## src/rtl/hex_keypad_scanner_if.sv

```systemverilog
// Keypad-side and result-side signals of the hex keypad scanner.
// master: the scanner (drives columns and results, reads rows).
// slave:  the keypad/consumer side (drives rows, reads the rest).
interface hex_keypad_scanner_if;
    logic [3:0] rows;
    logic [3:0] cols;
    logic [3:0] key_code;
    logic       key_valid;
    logic       key_down;
    logic [7:0] key_byte;

    modport master (
        input  rows,
        output cols,
        output key_code,
        output key_valid,
        output key_down,
        output key_byte
    );

    modport slave (
        output rows,
        input  cols,
        input  key_code,
        input  key_valid,
        input  key_down,
        input  key_byte
    );
endinterface

```

## src/rtl/hex_keypad_scanner.sv

```systemverilog
// 4x4 active-low matrix keypad scanner with frame-based debounce.
// One column is driven low per dwell; rows are sampled at the end of each
// dwell, reduced to the lowest pressed code per frame, and debounced over
// whole frames. Each accepted press shifts its code into key_byte.
//
// state       | meaning
// ------------+---------------------------------------------------------
// IDLE        | no key held, waiting for a frame with a key
// PRESS_CHK   | same key seen in dcnt consecutive frames, not yet accepted
// HELD        | key accepted and still held (any key keeps it held)
// RELEASE_CHK | keypad empty for dcnt consecutive frames, not yet released
module hex_keypad_scanner #(
    parameter int SCAN_DIV        = 200000,
    parameter int DEBOUNCE_FRAMES = 4
) (
    input  logic                    clk,
    input  logic                    rst_n,
    hex_keypad_scanner_if.master    kp
);

    localparam int CNT_W = (SCAN_DIV > 2) ? $clog2(SCAN_DIV) : 1;
    localparam logic [CNT_W-1:0] CNT_LAST = CNT_W'(SCAN_DIV - 1);
    localparam int DW = $clog2(DEBOUNCE_FRAMES + 1);
    localparam logic [DW-1:0] DF_CNT = DW'(DEBOUNCE_FRAMES);

    typedef enum logic [1:0] {
        IDLE        = 2'd0,
        PRESS_CHK   = 2'd1,
        HELD        = 2'd2,
        RELEASE_CHK = 2'd3
    } state_t;

    logic [3:0]       rows_meta;
    logic [3:0]       rows_sync;
    logic [CNT_W-1:0] scan_cnt;
    logic [1:0]       col_idx;
    logic [3:0]       cols_q;
    logic             acc_found;
    logic [3:0]       acc_code;
    state_t           state;
    logic [3:0]       cand;
    logic [DW-1:0]    dcnt;
    logic [3:0]       key_code_q;
    logic             key_valid_q;
    logic             key_down_q;
    logic [7:0]       key_byte_q;

    logic             dwell_end;
    logic             frame_tick;
    logic             col_found;
    logic [1:0]       col_row;
    logic [3:0]       col_code;
    logic             frame_found;
    logic [3:0]       frame_code;
    logic [DW-1:0]    dcnt_inc;

    assign dwell_end  = (scan_cnt == CNT_LAST);
    assign frame_tick = dwell_end && (col_idx == 2'd3);
    assign dcnt_inc   = dcnt + 1'b1;

    // Lowest pressed row in the current column; lower rows give lower codes.
    always_comb begin
        col_row = 2'd0;
        for (int r = 3; r >= 0; r--) begin
            if (!rows_sync[r]) col_row = 2'(r);
        end
    end

    assign col_found = (rows_sync != 4'hF);
    assign col_code  = {col_row, col_idx};

    // Merge this column into the frame result, keeping the lowest code.
    always_comb begin
        frame_found = acc_found;
        frame_code  = acc_code;
        if (col_found && (!acc_found || (col_code < acc_code))) begin
            frame_found = 1'b1;
            frame_code  = col_code;
        end
    end

    // Two-flop synchronizer for the asynchronous row inputs.
    always_ff @(posedge clk or negedge rst_n) begin
        if (!rst_n) begin
            rows_meta <= 4'hF;
            rows_sync <= 4'hF;
        end else begin
            rows_meta <= kp.rows;
            rows_sync <= rows_meta;
        end
    end

    // Dwell counter and column walk; cols changes only at the dwell wrap.
    always_ff @(posedge clk or negedge rst_n) begin
        if (!rst_n) begin
            scan_cnt <= '0;
            col_idx  <= 2'd0;
            cols_q   <= 4'b1110;
        end else if (dwell_end) begin
            scan_cnt <= '0;
            col_idx  <= col_idx + 2'd1;
            cols_q   <= {cols_q[2:0], cols_q[3]};
        end else begin
            scan_cnt <= scan_cnt + 1'b1;
        end
    end

    // Frame accumulator: collects the four column samples, cleared at the frame tick.
    always_ff @(posedge clk or negedge rst_n) begin
        if (!rst_n) begin
            acc_found <= 1'b0;
            acc_code  <= 4'h0;
        end else if (frame_tick) begin
            acc_found <= 1'b0;
            acc_code  <= 4'h0;
        end else if (dwell_end) begin
            acc_found <= frame_found;
            acc_code  <= frame_code;
        end
    end

    // Debounce FSM, stepped once per frame, with registered result outputs.
    always_ff @(posedge clk or negedge rst_n) begin
        if (!rst_n) begin
            state       <= IDLE;
            cand        <= 4'h0;
            dcnt        <= '0;
            key_code_q  <= 4'h0;
            key_valid_q <= 1'b0;
            key_down_q  <= 1'b0;
            key_byte_q  <= 8'h00;
        end else begin
            key_valid_q <= 1'b0;
            if (frame_tick) begin
                case (state)
                    IDLE: begin
                        if (frame_found) begin
                            state <= PRESS_CHK;
                            cand  <= frame_code;
                            dcnt  <= DW'(1);
                        end
                    end
                    PRESS_CHK: begin
                        if (frame_found && (frame_code == cand)) begin
                            if (dcnt_inc == DF_CNT) begin
                                state       <= HELD;
                                key_code_q  <= cand;
                                key_byte_q  <= {key_byte_q[3:0], cand};
                                key_valid_q <= 1'b1;
                                key_down_q  <= 1'b1;
                            end else begin
                                dcnt <= dcnt_inc;
                            end
                        end else begin
                            state <= IDLE;
                        end
                    end
                    HELD: begin
                        if (!frame_found) begin
                            state <= RELEASE_CHK;
                            dcnt  <= DW'(1);
                        end
                    end
                    RELEASE_CHK: begin
                        if (frame_found) begin
                            state <= HELD;
                        end else if (dcnt_inc == DF_CNT) begin
                            state      <= IDLE;
                            key_down_q <= 1'b0;
                        end else begin
                            dcnt <= dcnt_inc;
                        end
                    end
                    default: state <= IDLE;
                endcase
            end
        end
    end

    assign kp.cols      = cols_q;
    assign kp.key_code  = key_code_q;
    assign kp.key_valid = key_valid_q;
    assign kp.key_down  = key_down_q;
    assign kp.key_byte  = key_byte_q;

endmodule

```

## src/flat_wrapper.sv

```systemverilog
// flat-port wrapper written by rule: the top's interface ports become plain ports
module hex_keypad_scanner_flat 
#(
    parameter int SCAN_DIV        = 200000,
    parameter int DEBOUNCE_FRAMES = 4
)
  (clk, rst_n, kp_rows, kp_cols, kp_key_code, kp_key_valid, kp_key_down, kp_key_byte);
  hex_keypad_scanner_if kp_i ();
  input  logic clk;
  input  logic rst_n;
  input wire logic [$bits(kp_i.rows)-1:0] kp_rows;
  output wire logic [$bits(kp_i.cols)-1:0] kp_cols;
  output wire logic [$bits(kp_i.key_code)-1:0] kp_key_code;
  output wire logic [$bits(kp_i.key_valid)-1:0] kp_key_valid;
  output wire logic [$bits(kp_i.key_down)-1:0] kp_key_down;
  output wire logic [$bits(kp_i.key_byte)-1:0] kp_key_byte;
  assign kp_i.rows = kp_rows;
  assign kp_cols = kp_i.cols;
  assign kp_key_code = kp_i.key_code;
  assign kp_key_valid = kp_i.key_valid;
  assign kp_key_down = kp_i.key_down;
  assign kp_key_byte = kp_i.key_byte;
  hex_keypad_scanner #(.SCAN_DIV(SCAN_DIV), .DEBOUNCE_FRAMES(DEBOUNCE_FRAMES)) u_core (.clk(clk), .rst_n(rst_n), .kp(kp_i));
endmodule
```

## config.mk

```make
export PLATFORM = asap7
export DESIGN_NAME = hex_keypad_scanner_flat
export DESIGN_NICKNAME = d
export VERILOG_FILES = /design/src/rtl/hex_keypad_scanner_if.sv /design/src/rtl/hex_keypad_scanner.sv /design/src/flat_wrapper.sv
export SDC_FILE = /design/constraint.sdc
export NUM_CORES = 1
export LEC_CHECK = 0
export BUFFER_PORTS_ARGS = -buffer_cell BUFx2_ASAP7_75t_R
export CAP_MARGIN = 15
export CORE_ASPECT_RATIO = 0.7
export CORE_UTILIZATION = 30
export CORNER = WC
export DETAILED_ROUTE_END_ITERATION = 12
export GPL_ROUTABILITY_DRIVEN = 0
export SLEW_MARGIN = 20
export SYNTH_ARGS = -nofsm -noshare
export SYNTH_HDL_FRONTEND = slang
export SYNTH_SLANG_ARGS = --single-unit
```

## constraint.sdc

```tcl
# times in ps, capacitances in fF
create_clock -name clk -period 930 [get_ports clk]
set_clock_uncertainty 5 [all_clocks]
set_input_delay 139.5 -clock clk [delete_from_list [all_inputs] [get_ports clk]]
set_output_delay 139.5 -clock clk [all_outputs]
set_load 1 [all_outputs]
```

## asap7_excerpts/config.mk

```make
# Some lines of asap7/config.mk
# The design's config.mk overrides what is set with ?=.
export DONT_USE_CELLS          = *x1p*_ASAP7* *xp*_ASAP7*
export DONT_USE_CELLS          += SDF* ICG*
export IO_PLACER_H             ?= M4
export IO_PLACER_V             ?= M5
export PLACE_DENSITY ?= 0.60
export MIN_ROUTING_LAYER       ?= M2
export MIN_CLK_ROUTING_LAYER   ?= M4
export MAX_ROUTING_LAYER       ?= M7
```

## asap7_excerpts/tech.lef

```lef
# Some lines of asap7/lef/asap7_tech_1x_201209.lef
LAYER M2
  TYPE ROUTING ;
  DIRECTION HORIZONTAL ;
  WIDTH 0.018 ;
  PITCH 0.045 0.036 ;
END M2
LAYER M3
  TYPE ROUTING ;
  DIRECTION VERTICAL ;
  PITCH 0.036 ;
  WIDTH 0.018 ;
END M3
LAYER M4
  TYPE ROUTING ;
  DIRECTION HORIZONTAL ;
  PITCH 0.048 ;
  WIDTH 0.024 ;
END M4
LAYER M5
  TYPE ROUTING ;
  DIRECTION VERTICAL ;
  PITCH 0.048 ;
  WIDTH 0.024 ;
END M5
LAYER M6
  TYPE ROUTING ;
  DIRECTION HORIZONTAL ;
  PITCH 0.064 ;
  WIDTH 0.032 ;
END M6
LAYER M7
  TYPE ROUTING ;
  DIRECTION VERTICAL ;
  PITCH 0.064 ;
  WIDTH 0.032 ;
  TYPE ROUTING ;
  DIRECTION VERTICAL ;
END M7
# Some lines of asap7/lef/asap7sc7p5t_28_R_1x_220121a.lef
SITE asap7sc7p5t
  CLASS CORE ;
  SIZE 0.054 BY 0.270 ;
END asap7sc7p5t
```

## asap7_excerpts/setRC.tcl

```tcl
# Some lines of asap7/setRC.tcl
# kohm/um and fF/um, for estimates until the routed wires are extracted.
set_layer_rc -layer M2 -resistance 4.62311E-02 -capacitance 1.84542E-01
set_layer_rc -layer M3 -resistance 3.63251E-02 -capacitance 1.53955E-01
set_layer_rc -layer M4 -resistance 2.03083E-02 -capacitance 1.89434E-01
set_layer_rc -layer M5 -resistance 1.93005E-02 -capacitance 1.71593E-01
set_layer_rc -layer M6 -resistance 1.18619E-02 -capacitance 1.76146E-01
set_layer_rc -layer M7 -resistance 1.25311E-02 -capacitance 1.47030E-01
set_wire_rc -signal -resistance 3.23151E-02 -capacitance 1.73323E-01
set_wire_rc -clock -resistance 5.13971E-02 -capacitance 1.44549E-01
```

## asap7_excerpts/cells.lib

```liberty
/* Parts of the Liberty data used for synthesis and timing (excerpt, values as in the source).
   Cells: for some kinds of gate, the type with the most total area after synthesis (run 1). Some
   cells of the worst setup path after synthesis (run 1) are included. Delay tables are given for
   some arcs of that path, cut to the rows and columns near its slews and loads. Where several
   tables fit an arc's edges, the slowest sets its delay; tables that set no delay on this path are
   left out. Units and nominal conditions, the same in each file, are given once. Other cells,
   attributes and tables are omitted. */
/* asap7/lib/NLDM/asap7sc7p5t_OA_RVT_SS_nldm_211120.lib.gz */
library (asap7sc7p5t_OA_RVT_SS_nldm_211120) {
  delay_model : table_lookup;
  capacitive_load_unit (1,ff);
  leakage_power_unit : "1pW";
  time_unit : "1ps";
  voltage_unit : "1V";
  nom_temperature : 100;
  nom_voltage : 0.63;
  operating_conditions (PVT_0P63V_100C) {
    process : 1;
    temperature : 100;
    voltage : 0.63;
  }
  cell (OA21x2_ASAP7_75t_R) {
    area : 0.10206;
    leakage_power () {
      value : 2495.68;
    }
    pin (Y) {
      direction : output;
      function : "(A1 * B) + (A2 * B)";
      max_capacitance : 92.16;
    }
    pin (A1) {
      direction : input;
      capacitance : 0.513005;
    }
    pin (A2) {
      direction : input;
      capacitance : 0.542924;
    }
    pin (B) {
      direction : input;
      capacitance : 0.531608;
    }
  }
}
/* asap7/lib/NLDM/asap7sc7p5t_SEQ_RVT_SS_nldm_220123.lib */
library (asap7sc7p5t_SEQ_RVT_SS_nldm_220123) {
  lu_table_template (delay_template_7x7) {
    variable_1 : input_net_transition;
    variable_2 : total_output_net_capacitance;
  }
  cell (DFFASRHQNx1_ASAP7_75t_R) {
    area : 0.37908;
    leakage_power () {
      value : 4004.39;
    }
    pin (QN) {
      direction : output;
      function : "IQN";
      max_capacitance : 46.08;
      timing () {
        related_pin : "CLK";
        timing_sense : non_unate;
        timing_type : rising_edge;
        cell_fall (delay_template_7x7) {
          index_1 ("5, 10");
          index_2 ("2.88, 5.76, 11.52");
          values ( \
            "103.894, 124.444, 157.11", \
            "105.75, 126.286, 158.988" \
          );
        }
      }
    }
    pin (CLK) {
      direction : input;
      capacitance : 0.433982;
    }
    pin (D) {
      direction : input;
      capacitance : 0.527811;
    }
    pin (RESETN) {
      direction : input;
      capacitance : 0.704025;
    }
    pin (SETN) {
      direction : input;
      capacitance : 1.02641;
    }
    ff (IQN,IQNN) {
      clear : "!SETN";
      clocked_on : "CLK";
      next_state : "!D";
      preset : "!RESETN";
    }
  }
}
/* asap7/lib/NLDM/asap7sc7p5t_SIMPLE_RVT_SS_nldm_211120.lib.gz */
library (asap7sc7p5t_SIMPLE_RVT_SS_nldm_211120) {
  lu_table_template (delay_template_7x7_x1) {
    variable_1 : input_net_transition;
    variable_2 : total_output_net_capacitance;
  }
  cell (AND2x2_ASAP7_75t_R) {
    area : 0.08748;
    pin (Y) {
      direction : output;
      function : "(A * B)";
      max_capacitance : 92.16;
      timing () {
        related_pin : "A";
        timing_sense : positive_unate;
        timing_type : combinational;
        cell_rise (delay_template_7x7_x1) {
          index_1 ("10, 20");
          index_2 ("1.44, 2.88, 5.76");
          values ( \
            "29.7593, 35.4373, 45.4499", \
            "32.3821, 38.0424, 48.0519" \
          );
        }
      }
    }
    pin (A) {
      direction : input;
      capacitance : 0.447496;
    }
    pin (B) {
      direction : input;
      capacitance : 0.490388;
    }
  }
  cell (NAND2x1_ASAP7_75t_R) {
    area : 0.08748;
    leakage_power () {
      value : 1019.9;
    }
    pin (Y) {
      direction : output;
      function : "(!A) + (!B)";
      max_capacitance : 46.08;
    }
    pin (A) {
      direction : input;
      capacitance : 0.924899;
    }
    pin (B) {
      direction : input;
      capacitance : 0.924444;
    }
  }
  cell (OR2x2_ASAP7_75t_R) {
    area : 0.08748;
    pin (Y) {
      direction : output;
      function : "(A) + (B)";
      max_capacitance : 92.16;
      timing () {
        related_pin : "B";
        timing_sense : positive_unate;
        timing_type : combinational;
        cell_fall (delay_template_7x7_x1) {
          index_1 ("10, 20, 40");
          index_2 ("1.44, 2.88, 5.76");
          values ( \
            "35.9717, 41.1937, 49.8034", \
            "38.7949, 44.0292, 52.6406", \
            "45.0362, 50.2291, 58.7949" \
          );
        }
      }
    }
    pin (A) {
      direction : input;
      capacitance : 0.473034;
    }
    pin (B) {
      direction : input;
      capacitance : 0.486821;
    }
  }
  cell (OR3x1_ASAP7_75t_R) {
    area : 0.08748;
    pin (Y) {
      direction : output;
      function : "(A) + (B) + (C)";
      max_capacitance : 46.08;
      timing () {
        related_pin : "C";
        timing_sense : positive_unate;
        timing_type : combinational;
        cell_fall (delay_template_7x7_x1) {
          index_1 ("10, 20, 40, 80, 160");
          index_2 ("0.72, 1.44, 2.88");
          values ( \
            "44.2832, 49.8127, 58.8612", \
            "46.2898, 51.8108, 60.8392", \
            "49.9615, 55.4759, 64.4735", \
            "55.8616, 61.5917, 70.8082", \
            "63.9555, 70.0792, 79.7669" \
          );
        }
      }
    }
    pin (A) {
      direction : input;
      capacitance : 0.549179;
    }
    pin (B) {
      direction : input;
      capacitance : 0.510903;
    }
    pin (C) {
      direction : input;
      capacitance : 0.511424;
    }
  }
  cell (OR5x2_ASAP7_75t_R) {
    area : 0.13122;
    pin (Y) {
      direction : output;
      function : "(A) + (B) + (C) + (D) + (E)";
      max_capacitance : 92.16;
      timing () {
        related_pin : "E";
        timing_sense : positive_unate;
        timing_type : combinational;
        cell_fall (delay_template_7x7_x1) {
          index_1 ("20, 40, 80");
          index_2 ("1.44, 2.88");
          values ( \
            "89.7898, 97.9336", \
            "92.9012, 101.055", \
            "98.0147, 106.168" \
          );
        }
      }
    }
    pin (A) {
      direction : input;
      capacitance : 0.482378;
    }
    pin (B) {
      direction : input;
      capacitance : 0.432073;
    }
    pin (C) {
      direction : input;
      capacitance : 0.430421;
    }
    pin (D) {
      direction : input;
      capacitance : 0.432765;
    }
    pin (E) {
      direction : input;
      capacitance : 0.470521;
    }
  }
  cell (XOR2x2_ASAP7_75t_R) {
    area : 0.16038;
    pin (Y) {
      direction : output;
      function : "(A * !B) + (!A * B)";
      max_capacitance : 92.16;
      timing () {
        related_pin : "B";
        timing_sense : negative_unate;
        timing_type : combinational;
        when : "A";
        cell_rise (delay_template_7x7_x1) {
          index_1 ("10, 20, 40");
          index_2 ("1.44, 2.88");
          values ( \
            "49.7618, 55.7399", \
            "53.2917, 59.2748", \
            "59.9333, 65.8999" \
          );
        }
      }
    }
    pin (A) {
      direction : input;
      capacitance : 0.847255;
    }
    pin (B) {
      direction : input;
      capacitance : 0.901156;
    }
  }
}
```

==> The excerpt's cells in the synthesized netlist (run 1) <==
{ "synth_cells_by_type": {"columns": ["cell", "count", "area_um2"], "rows": [
  ["DFFASRHQNx1", 56, 21.228],
  ["OA21x2", 26, 2.654],
  ["NAND2x1", 22, 1.925],
  ["XOR2x2", 10, 1.604],
  ["AND2x2", 18, 1.575],
  ["OR3x1", 10, 0.875],
  ["OR2x2", 8, 0.700],
  ["OR5x2", 1, 0.131],
  ["types not in the excerpt (22)", 145, 12.991],
  ["total", 296, 43.682]
]} }

==> Cell delays on the worst setup path before layout (run 1) <==
No wires, ideal clock.
{ "synth_launch": {"kind": "register to register", "launch_clock_arrival_ps": 0.0} }
{ "synth_arcs": {"columns": ["cell", "arc", "edges", "input_slew_ps", "load_cap_fF", "cell_delay_ps"], "rows": [
  ["DFFASRHQNx1", "CLK -> QN", "rise -> fall", 0.0, 3.27, 104.8],
  ["OR5x2", "E -> Y", "fall -> fall", 63.8, 2.84, 103.9],
  ["OR3x1", "C -> Y", "fall -> fall", 41.2, 1.93, 58.7],
  ["OR2x2", "B -> Y", "fall -> fall", 31.5, 2.28, 45.4],
  ["OR3x1", "C -> Y", "fall -> fall", 22.5, 2.36, 58.0],
  ["OR3x1", "C -> Y", "fall -> fall", 35.8, 2.44, 61.0],
  ["OR3x1", "C -> Y", "fall -> fall", 36.4, 2.28, 60.1],
  ["OR3x1", "C -> Y", "fall -> fall", 34.7, 2.77, 62.8],
  ["XOR2x2", "B -> Y", "fall -> rise", 39.5, 0.45, 55.7],
  ["AND2x2", "A -> Y", "rise -> rise", 14.1, 0.53, 27.2]
]} }
{ "synth_capture": {"arrival_ps": 637.5, "required_ps": 891.0, "path_slack_ps": 253.5} }

==> results of run 1 <==
## flip-flops by register name (all words and copies together), names as in the netlist
name                 count
u_core.acc_code          4
u_core.rows_sync         4
u_core.col_idx           2
u_core.kp.cols           4
u_core.dcnt              3
u_core.kp.key_byte       8
u_core.acc_found         1
u_core.cand              4
u_core.kp.key_down       1
u_core.kp.key_valid      1
u_core.scan_cnt         18
u_core.state             2
u_core.rows_meta         4
## cell usage in the layout (no fill, tap or decap)
cell type     synthesis  final
INVx1                41     41
OR5x1                 2      2
NAND2x1              22     22
OA211x2               9      9
AND2x2               18     18
OR4x1                 4      4
NOR2x1                8      8
CKINVDCx5p33          0      1
OR2x4                 3      3
NOR3x1                2      2
AND4x1                6      6
OR3x1                10     10
BUFx3                 0      1
OA21x2               26     26
AO21x2                1      1
TIEHIx1               1     56
BUFx10                0      1
AND3x1                9      9
XNOR2x2               2      2
AOI21x1               4      4
BUFx4                 0      5
AO22x1                6      6
OR5x2                 1      1
AO21x1               14     14
BUFx2                14     23
INVx4                 0      1
OR2x2                 8      8
XOR2x2               10     10
AO32x1                3      3
AOI211x1              4      4
AOI221x1              2      2
DFFASRHQNx1          56     56
NAND3x1               2      2
AO221x1               2      2
OAI21x1               6      6
## cells in the mapped netlist
cell | n | area (um2)
OAI21x1 | 6 | 0.700
NOR3x1 | 2 | 0.321
OA211x2 | 9 | 1.05
DFFASRHQNx1 | 56 | 21.2
INVx1 | 41 | 1.79
OR5x2 | 1 | 0.131
NAND2x1 | 22 | 1.92
OR5x1 | 2 | 0.233
NAND3x1 | 2 | 0.321
OR3x1 | 10 | 0.875
AOI211x1 | 4 | 0.700
AO21x2 | 1 | 0.102
XNOR2x2 | 2 | 0.321
OR4x1 | 4 | 0.408
OR2x2 | 8 | 0.700
AOI21x1 | 4 | 0.467
AOI221x1 | 2 | 0.408
AND2x2 | 18 | 1.57
AO32x1 | 3 | 0.350
BUFx2 | 14 | 1.02
TIEHIx1 | 1 | 0.0437
AND3x1 | 9 | 0.787
OR2x4 | 3 | 0.350
XOR2x2 | 10 | 1.60
AO221x1 | 2 | 0.292
AO22x1 | 6 | 0.787
OA21x2 | 26 | 2.65
AND4x1 | 6 | 0.612
NOR2x1 | 8 | 0.700
AO21x1 | 14 | 1.22
## per-stage QoR
step	utilization	instance area (um2)	worst slack (ps)	hold slack (ps)
finish	0.349	50.1	211	39.3
global route	0.349	50.1	186	33.7
CTS	0.349	50.1	210	37.6
detailed placement	0.341	49.0	220	62.9
global placement	0.341	49.0	226	62.7
floorplan	-	46.1	254	62.2
## power by group through the flow
stage	Clock (mW)	Sequential (mW)	Combinational, mW
2_1_floorplan	0	0.0346	0.00391
3_3_place_gp	0	0.0347	0.00554
3_5_place_dp	0	0.0347	0.00554
4_1_cts	0.0319	0.0336	0.00554
5_1_grt	0.0336	0.0336	0.00597
6_report	0.0309	0.0336	0.00555
## worst reg2reg max path, delay by kind of cell (launching register included)
kind / cells / stage delay, ps
compound gates: 1 / 33
simple gates: 7 / 440
flops: 1 / 125
buf+inv: 1 / 89
## cell type report
type                    instances  share of cell area
flip-flops and latches         56               0.424
multi-input cells             184               0.391
tie cells                      56              0.0489
well taps                      74              0.0431
inverters                      41              0.0358
repair buffers                 24              0.0352
clock buffers                   6              0.0143
clock inverters                 2             0.00815
## routing by layer
| layer | up-vias | wire (um) | GRT usage | share of wire |
|---|---|---|---|---|
| M1 | 1081 | - | - | - |
| M6 | 0 | 0 | 0 | 0 |
| M2 | 1579 | 337 | 0.126 | 0.46 |
| M5 | 0 | 7 | 0.00825 | 0.0095 |
| M7 | - | 0 | 0 | 0 |
| M4 | 8 | 77 | 0.0200 | 0.11 |
| M3 | 133 | 310 | 0.0783 | 0.42 |
## logic make-up (layout without fill, tap and decap cells)
group                     count (synthesis)  in the layout  synth area share
AOI/OAI and AO/OA                        77             77             0.200
xor gates and xnor gates                 12             12            0.0441
buffers and inverters                    55             73            0.0644
DFF                                      56             56             0.486
other                                     1             56           0.00100
and+or+nand+nor                          95             95             0.205
## final timing paths
path,cells past startpoint,from,to,slack (ps)
min,1,kp_rows[3],u_core.rows_meta[3]$_DFF_PN1_,39
max reg2reg,9,u_core.scan_cnt[0]$_DFF_PN0_,u_core.dcnt[0]$_DFFE_PN0P_,211
max,9,u_core.scan_cnt[0]$_DFF_PN0_,u_core.dcnt[0]$_DFFE_PN0P_,211
min reg2reg,1,u_core.rows_meta[2]$_DFF_PN1_,u_core.rows_sync[2]$_DFF_PN1_,62
min in group asynchronous,1,rst_n,u_core.dcnt[0]$_DFFE_PN0P_,51
max in group asynchronous,2,rst_n,u_core.kp.cols[3]$_DFFE_PN1P_,631
==> results.json, run 1 <==
{
  "first_global_vias": 2509,
  "netlist_area_um2": 43.7,
  "max_freq_ghz": 1.39,
  "area_growth_pct": 14.7,
  "die_y_um": 12.1,
  "rsz0062_at_grt": "no",
  "numPortBuffers": 23,
  "final-max-slew-violation-count": 0,
  "ys_warn_count": 1,
  "wl_per_cell_um": 1.65,
  "ant_nets": 0,
  "vias": 2801,
  "cp.required_ps": 986,
  "multi_input_area_um2": 19.6,
  "die_area_um2": 199,
  "clockBufferDepth": 2,
  "cts_setup_buffers": 0,
  "power_density_nw_per_um2": 1400,
  "diodes": 0,
  "cp_top_family": "simple AND/OR/NAND/NOR gates",
  "cts_max_level": 2,
  "seqPwrFrac": 0.479,
  "p_leak_nw": 546,
  "tightest_slew_ps": 217,
  "grt_pass1_wl_mm": 1.21,
  "clock_sinks": 56,
  "first_pass_iters": 4,
  "tns_ps": 0,
  "cts_tree": "done",
  "cts-buffers-inserted": 5,
  "nets": 374,
  "die_w_um": 16.4,
  "status": "finished clean",
  "switching_share": 0.324,
  "finalHoldViolations": 0,
  "slowest_stage": "DFFASRHQNx1",
  "slew_headroom": 0.321,
  "vdd.ir_drop.worst_mv": 0.567,
  "ys_types": 30,
  "min_period_over_period": 0.773,
  "maxCapViolations": 0,
  "final-setup-viol-count": 0,
  "cp-start-kind": "register",
  "clock_latency_ps": 89,
  "drtIter0Drc": 70,
  "viasPerCell": 6.32,
  "post-route-min-period_ps": 719,
  "p_int_uw": 46.9,
  "power.total_uw": 70.1,
  "clk_pin_slew_worst_paths_ps": 49,
  "cts_resized": 0,
  "start_util": 0.304,
  "pwr-share-clk": 0.441,
  "critPathKind": "reg2reg",
  "postRouteWirelength_um": 733,
  "rows": 37,
  "synthCells": 296,
  "hp-class": "in2reg",
  "cp_max_fo": 14,
  "ctsHoldBuffers": 0,
  "cts-root-buf": "BUFx4",
  "crit_path_max_incr_delay_ps": 125,
  "overflow": 0,
  "grt_usage": 0.0468,
  "cp-end-kind": "register",
  "fillers": 698,
  "drive_gt1_frac": 0.298,
  "p_sw_uw": 22.7,
  "path_buf_inv": 1,
  "combPwrFrac": 0.079,
  "ys_seq_area_frac": 0.486,
  "register_area_um2": 21.2,
  "drc": 0,
  "ys_ff_latch": 56,
  "dp_hpwl_um": 565,
  "crit_arrival_ps": 775,
  "io_pins": 24,
  "syn_area_per_cell_um2": 0.148,
  "dpl.cell_count": 435,
  "path_cells": "OR5x2 -> NOR2x1 -> AND4x1 -> INVx1 -> OR3x1 -> OR3x1 -> NOR2x1 -> AND2x2 -> OA21x2",
  "fin_cells": 443,
  "grt_max_degree": 30,
  "core_area_um2": 143
}
No activity file was read; power rests on OpenSTA's default activity.
==> run 2: changes to the inputs <==
- clock period: 930 -> 700 ps (I/O delays scaled with it)
==> run 2 against run 1 <==
Clock power up 34%. Highest routed layer unchanged. Final area up 1.5%. Cell count up 2.9%. Worst hold slack worse by 15 ps. Critical endpoint is now u_core.scan_cnt[16]$_DFF_PN0_. Register-to-register slack worse by 190 ps. Non-clock buffer count up 13.
==> results.json, run 2 (synthesis results as in run 1) <==
{
  "numPortBuffers": 23,
  "clock_sinks": 56,
  "grtUsagem3": 0.0788,
  "cts_resized": 0,
  "critPathKind": "reg2reg",
  "diodes": 0,
  "hold_ws_ps": 23.9,
  "cp-start-kind": "register",
  "first_global_vias": 2524,
  "crit_arrival_ps": 739,
  "drive_gt1_frac": 0.322,
  "grt_pass1_wl_mm": 1.18,
  "power.total_uw": 93.6,
  "rows": 37,
  "grt_usage": 0.0456,
  "io_pins": 24,
  "vdd.ir_drop.worst_mv": 0.915,
  "die_w_um": 16.4,
  "maxCapViolations": 0,
  "drtIter0Drc": 85,
  "slowest_stage": "DFFASRHQNx1",
  "die_area_um2": 199,
  "path_cells": "OR5x2 -> OR3x1 -> OR2x2 -> OR3x1 -> OR3x1 -> OR3x1 -> OR3x1 -> XOR2x2 -> AND2x2",
  "path_common_cell": "OR3x1",
  "top_register": "u_core.scan_cnt",
  "cts-buffers-inserted": 5,
  "cp_top_family": "simple AND/OR/NAND/NOR gates",
  "grtUsagem2": 0.119,
  "path_buf_inv": 0,
  "area_growth_pct": 16.5,
  "vias": 2843,
  "viasPerCell": 6.23,
  "cts_setup_buffers": 0,
  "grt_max_degree": 35,
  "final-setup-viol-count": 0,
  "clock_latency_ps": 89,
  "cp_max_fo": 4,
  "clk_pin_slew_worst_paths_ps": 51,
  "rsz0062_at_grt": "no",
  "max_freq_ghz": 1.48,
  "ctsHoldBuffers": 0,
  "p_leak_nw": 566,
  "start_util": 0.304,
  "min_period_over_period": 0.965,
  "multi_input_area_um2": 19.6,
  "cts_max_level": 2,
  "slew_headroom": 0.425,
  "core_area_um2": 143,
  "fillers": 698,
  "drc": 0,
  "finalHoldViolations": 0,
  "cts_tree": "done",
  "worstSetupStartpoint": "u_core.scan_cnt[2]$_DFF_PN0_",
  "tightest_slew_ps": 184,
  "wl_per_cell_um": 1.59,
  "power_density_nw_per_um2": 1840,
  "use_m4": 0.0206,
  "hp-class": "in2async",
  "dp_hpwl_um": 557,
  "final-max-slew-violation-count": 0,
  "overflow": 0,
  "cts-root-buf": "BUFx4",
  "dpl.cell_count": 444,
  "postRouteWirelength_um": 723,
  "cp-end-kind": "register",
  "cp.required_ps": 763,
  "largest_reg_flops": 18,
  "crit_path_max_incr_delay_ps": 115,
  "r2r-start": "u_core.scan_cnt[2]$_DFF_PN0_",
  "status": "finished clean",
  "nets": 387,
  "fin_cells": 456,
  "die_y_um": 12.1,
  "tns_ps": 0,
  "clockBufferDepth": 2,
  "reg2reg_depth": 9,
  "grt-busiest-layer": "M2",
  "register_area_um2": 21.2,
  "worstSetupPathDepth": 9,
  "ant_nets": 0,
  "first_pass_iters": 4,
  "post-route-min-period_ps": 676,
  "final_cell_mix": "56 x DFFASRHQNx1, 56 x TIEHIx1, 41 x INVx1"
}
run 2: changes by cell type in the layout (fill, tap and decap cells not counted), sizes merged:
cell     previous run  this run
BUF                30        43
CKINVDC             1         0
INV                42        43
run 2: report_power, final:
group	switching, mW	total (mW)	internal, mW	leakage, nW
logic	0.00518	0.00770	0.00208	440
clock network	0.0248	0.0414	0.0166	16.4
registers	0.000333	0.0445	0.0441	110
total	0.0303	0.0936	0.0627	566
run 2: final cells by class:
class / count / share of cell area
sequential: 56 / 0.417
multi-input combinational: 184 / 0.385
timing repair buffer: 37 / 0.0536
tie: 56 / 0.0481
tap: 74 / 0.0424
inverter: 41 / 0.0352
clock buffer: 6 / 0.0140
clock inverter: 2 / 0.00430
run 2: metal layers:
layer / vias up / share of wire / wire (um)
M5: 0 / 0.0097 / 7
M2: 1614 / 0.46 / 333
M6: 0 / 0 / 0
M7: - / 0 / 0
M1: 1107 / - / -
M3: 115 / 0.44 / 317
M4: 7 / 0.090 / 65
run 2: worst paths after layout:
path                            slack, ps                       endpoint
worst max register to register         24  u_core.scan_cnt[16]$_DFF_PN0_
worst max-delay path                   24  u_core.scan_cnt[16]$_DFF_PN0_
worst min-delay path                   24    u_core.state[0]$_DFFE_PN0P_
min in group clk                       32  u_core.rows_meta[1]$_DFF_PN1_
max in group asynchronous             501   u_core.scan_cnt[6]$_DFF_PN0_
worst min register to register         62  u_core.rows_sync[2]$_DFF_PN1_
run 2: stage by stage:
step,area (um2),utilization,worst slack (ps)
after floorplan,46.1,-,23.5
after global placement,49.7,0.346,36.2
after detailed placement,49.7,0.346,27.7
after CTS,50.6,0.353,24.7
after global routing,50.9,0.355,6.36
final,50.9,0.355,24.3
==> run 3: changes to the inputs <==
- CAP_MARGIN: 15 -> default
- CTS_BUF_LIST: default -> BUFx4_ASAP7_75t_R
- PLACE_DENSITY: default -> 0.53
==> run 3 against run 2 <==
Setup slack improved by 1.2 ps. Flip-flop and latch count did not move. Register-to-register slack barely moved. Largest cell class unchanged. Largest power group unchanged.
==> results.json, run 3 (synthesis results as in run 1) <==
{
  "slowest_stage": "DFFASRHQNx1",
  "reg2reg_depth": 9,
  "vdd.ir_drop.worst_mv": 0.712,
  "die_w_um": 16.4,
  "dp_hpwl_um": 573,
  "cts_max_level": 2,
  "final-setup-viol-count": 0,
  "postLayoutCellArea_um2": 50.8,
  "cts_setup_buffers": 0,
  "cts-buffers-inserted": 5,
  "min_period_over_period": 0.964,
  "first_pass_iters": 3,
  "max_freq_ghz": 1.48,
  "drtIter0Drc": 83,
  "die_area_um2": 199,
  "power_density_nw_per_um2": 1740,
  "die_y_um": 12.1,
  "top_register": "u_core.scan_cnt",
  "area_growth_pct": 16.3,
  "worst_slack_ps": 25.5,
  "diodes": 0,
  "cts-root-buf": "BUFx4",
  "start_util": 0.304,
  "grt_pass1_wl_mm": 1.26,
  "clock_latency_ps": 88,
  "crit_arrival_ps": 735,
  "cp-end-kind": "register",
  "io_pins": 24,
  "utilization": 0.354,
  "clk_pin_slew_worst_paths_ps": 45,
  "cp-start-kind": "register",
  "grt_max_degree": 30,
  "critPathKind": "reg2reg",
  "nets": 388,
  "vias": 2841,
  "clockBufferDepth": 2,
  "status": "finished clean",
  "place_ws_ps": 29.4,
  "wl_per_cell_um": 1.65,
  "largest_reg_flops": 18,
  "drive_gt1_frac": 0.324,
  "rsz0062_at_grt": "no",
  "grt_usage": 0.0493,
  "path_common_cell": "OR3x1",
  "overflow": 0,
  "post-route-min-period_ps": 675,
  "placed_area_um2": 49.7,
  "drc": 0,
  "tightest_slew_ps": 190,
  "final_cell_mix": "56 x DFFASRHQNx1, 56 x TIEHIx1, 41 x INVx1",
  "viasPerCell": 6.22,
  "postRouteWirelength_um": 754,
  "p_leak_nw": 563,
  "cp.required_ps": 761,
  "hold_ws_ps": 18.9,
  "hp-class": "in2async",
  "path_cells": "OR5x2 -> OR3x1 -> OR2x2 -> OR3x1 -> OR3x1 -> OR3x1 -> OR3x1 -> XOR2x2 -> AND2x2",
  "cp_max_fo": 4,
  "cts_tree": "done",
  "tns_ps": 0,
  "finalHoldViolations": 0,
  "clock_sinks": 56,
  "first_global_vias": 2624,
  "rows": 37,
  "final-max-slew-violation-count": 0,
  "ant_nets": 0,
  "numPortBuffers": 23,
  "core_area_um2": 143,
  "crit_path_max_incr_delay_ps": 113,
  "maxCapViolations": 0,
  "slew_headroom": 0.406
}
run 3: area by class of cell:
class | count | area (um2)
Timing Repair Buffer | 38 | 2.80
Sequential cell | 56 | 21.2
Inverter | 41 | 1.79
Multi-Input combinational cell | 184 | 19.6
Fill cell | 690 | 92.7
Tap cell | 74 | 2.16
Tie cell | 56 | 2.45
Clock buffer | 6 | 0.612
Clock inverter | 2 | 0.146
run 3: power breakdown:
part	internal, mW	leakage (nW)	total [mW]	switching, mW
clock	0.0130	12.0	0.0360	0.0230
sequential	0.0441	110	0.0445	0.000316
combinational	0.00211	441	0.00781	0.00526
run 3: path summary, 6_finish.rpt:
check                      slack, ps                            end                     startpoint
max                               25  u_core.scan_cnt[16]$_DFF_PN0_   u_core.scan_cnt[2]$_DFF_PN0_
min                               19    u_core.state[1]$_DFFE_PN0P_                          rst_n
max reg2reg                       25  u_core.scan_cnt[16]$_DFF_PN0_   u_core.scan_cnt[2]$_DFF_PN0_
min reg2reg                       62  u_core.rows_sync[1]$_DFF_PN1_  u_core.rows_meta[1]$_DFF_PN1_
max in group asynchronous        494   u_core.scan_cnt[1]$_DFF_PN0_                          rst_n
min in group clk                  31  u_core.rows_meta[0]$_DFF_PN1_                     kp_rows[0]
run 3: metrics by stage:
step                      cells  power (mW)
after CTS                   453      0.0899
after global placement      445      0.0535
final                       457      0.0884
after floorplan             351      0.0510
after detailed placement    445      0.0535
after global routing        457      0.0931
run 3: critical path: cells and delay by family, from the launching register on:
| kind | cells | cell delay, ps |
|---|---|---|
| flops | 1 | 113 |
| xor+xnor | 1 | 57 |
| simple gates | 8 | 476 |
run 3: layer usage:
| layer | vias to the layer above | wire length (um) | part of all wire | track usage |
|---|---|---|---|---|
| M6 | 0 | 0 | 0 | 0 |
| M3 | 110 | 303 | 0.40 | 0.0786 |
| M4 | 10 | 75 | 0.099 | 0.0234 |
| M5 | 0 | 10 | 0.013 | 0.0118 |
| M7 | - | 0 | 0 | 0 |
| M2 | 1612 | 365 | 0.48 | 0.133 |
| M1 | 1109 | - | - | - |
run 3: what timing repair did:
| item | in CTS | in global routing |
|---|---|---|
| endpoints found under the hold margin | 0 | 4 |
| resized for setup | 0 | 0 |
| hold buffers | 0 | 4 |
| setup endpoints to repair | 0 | 0 |
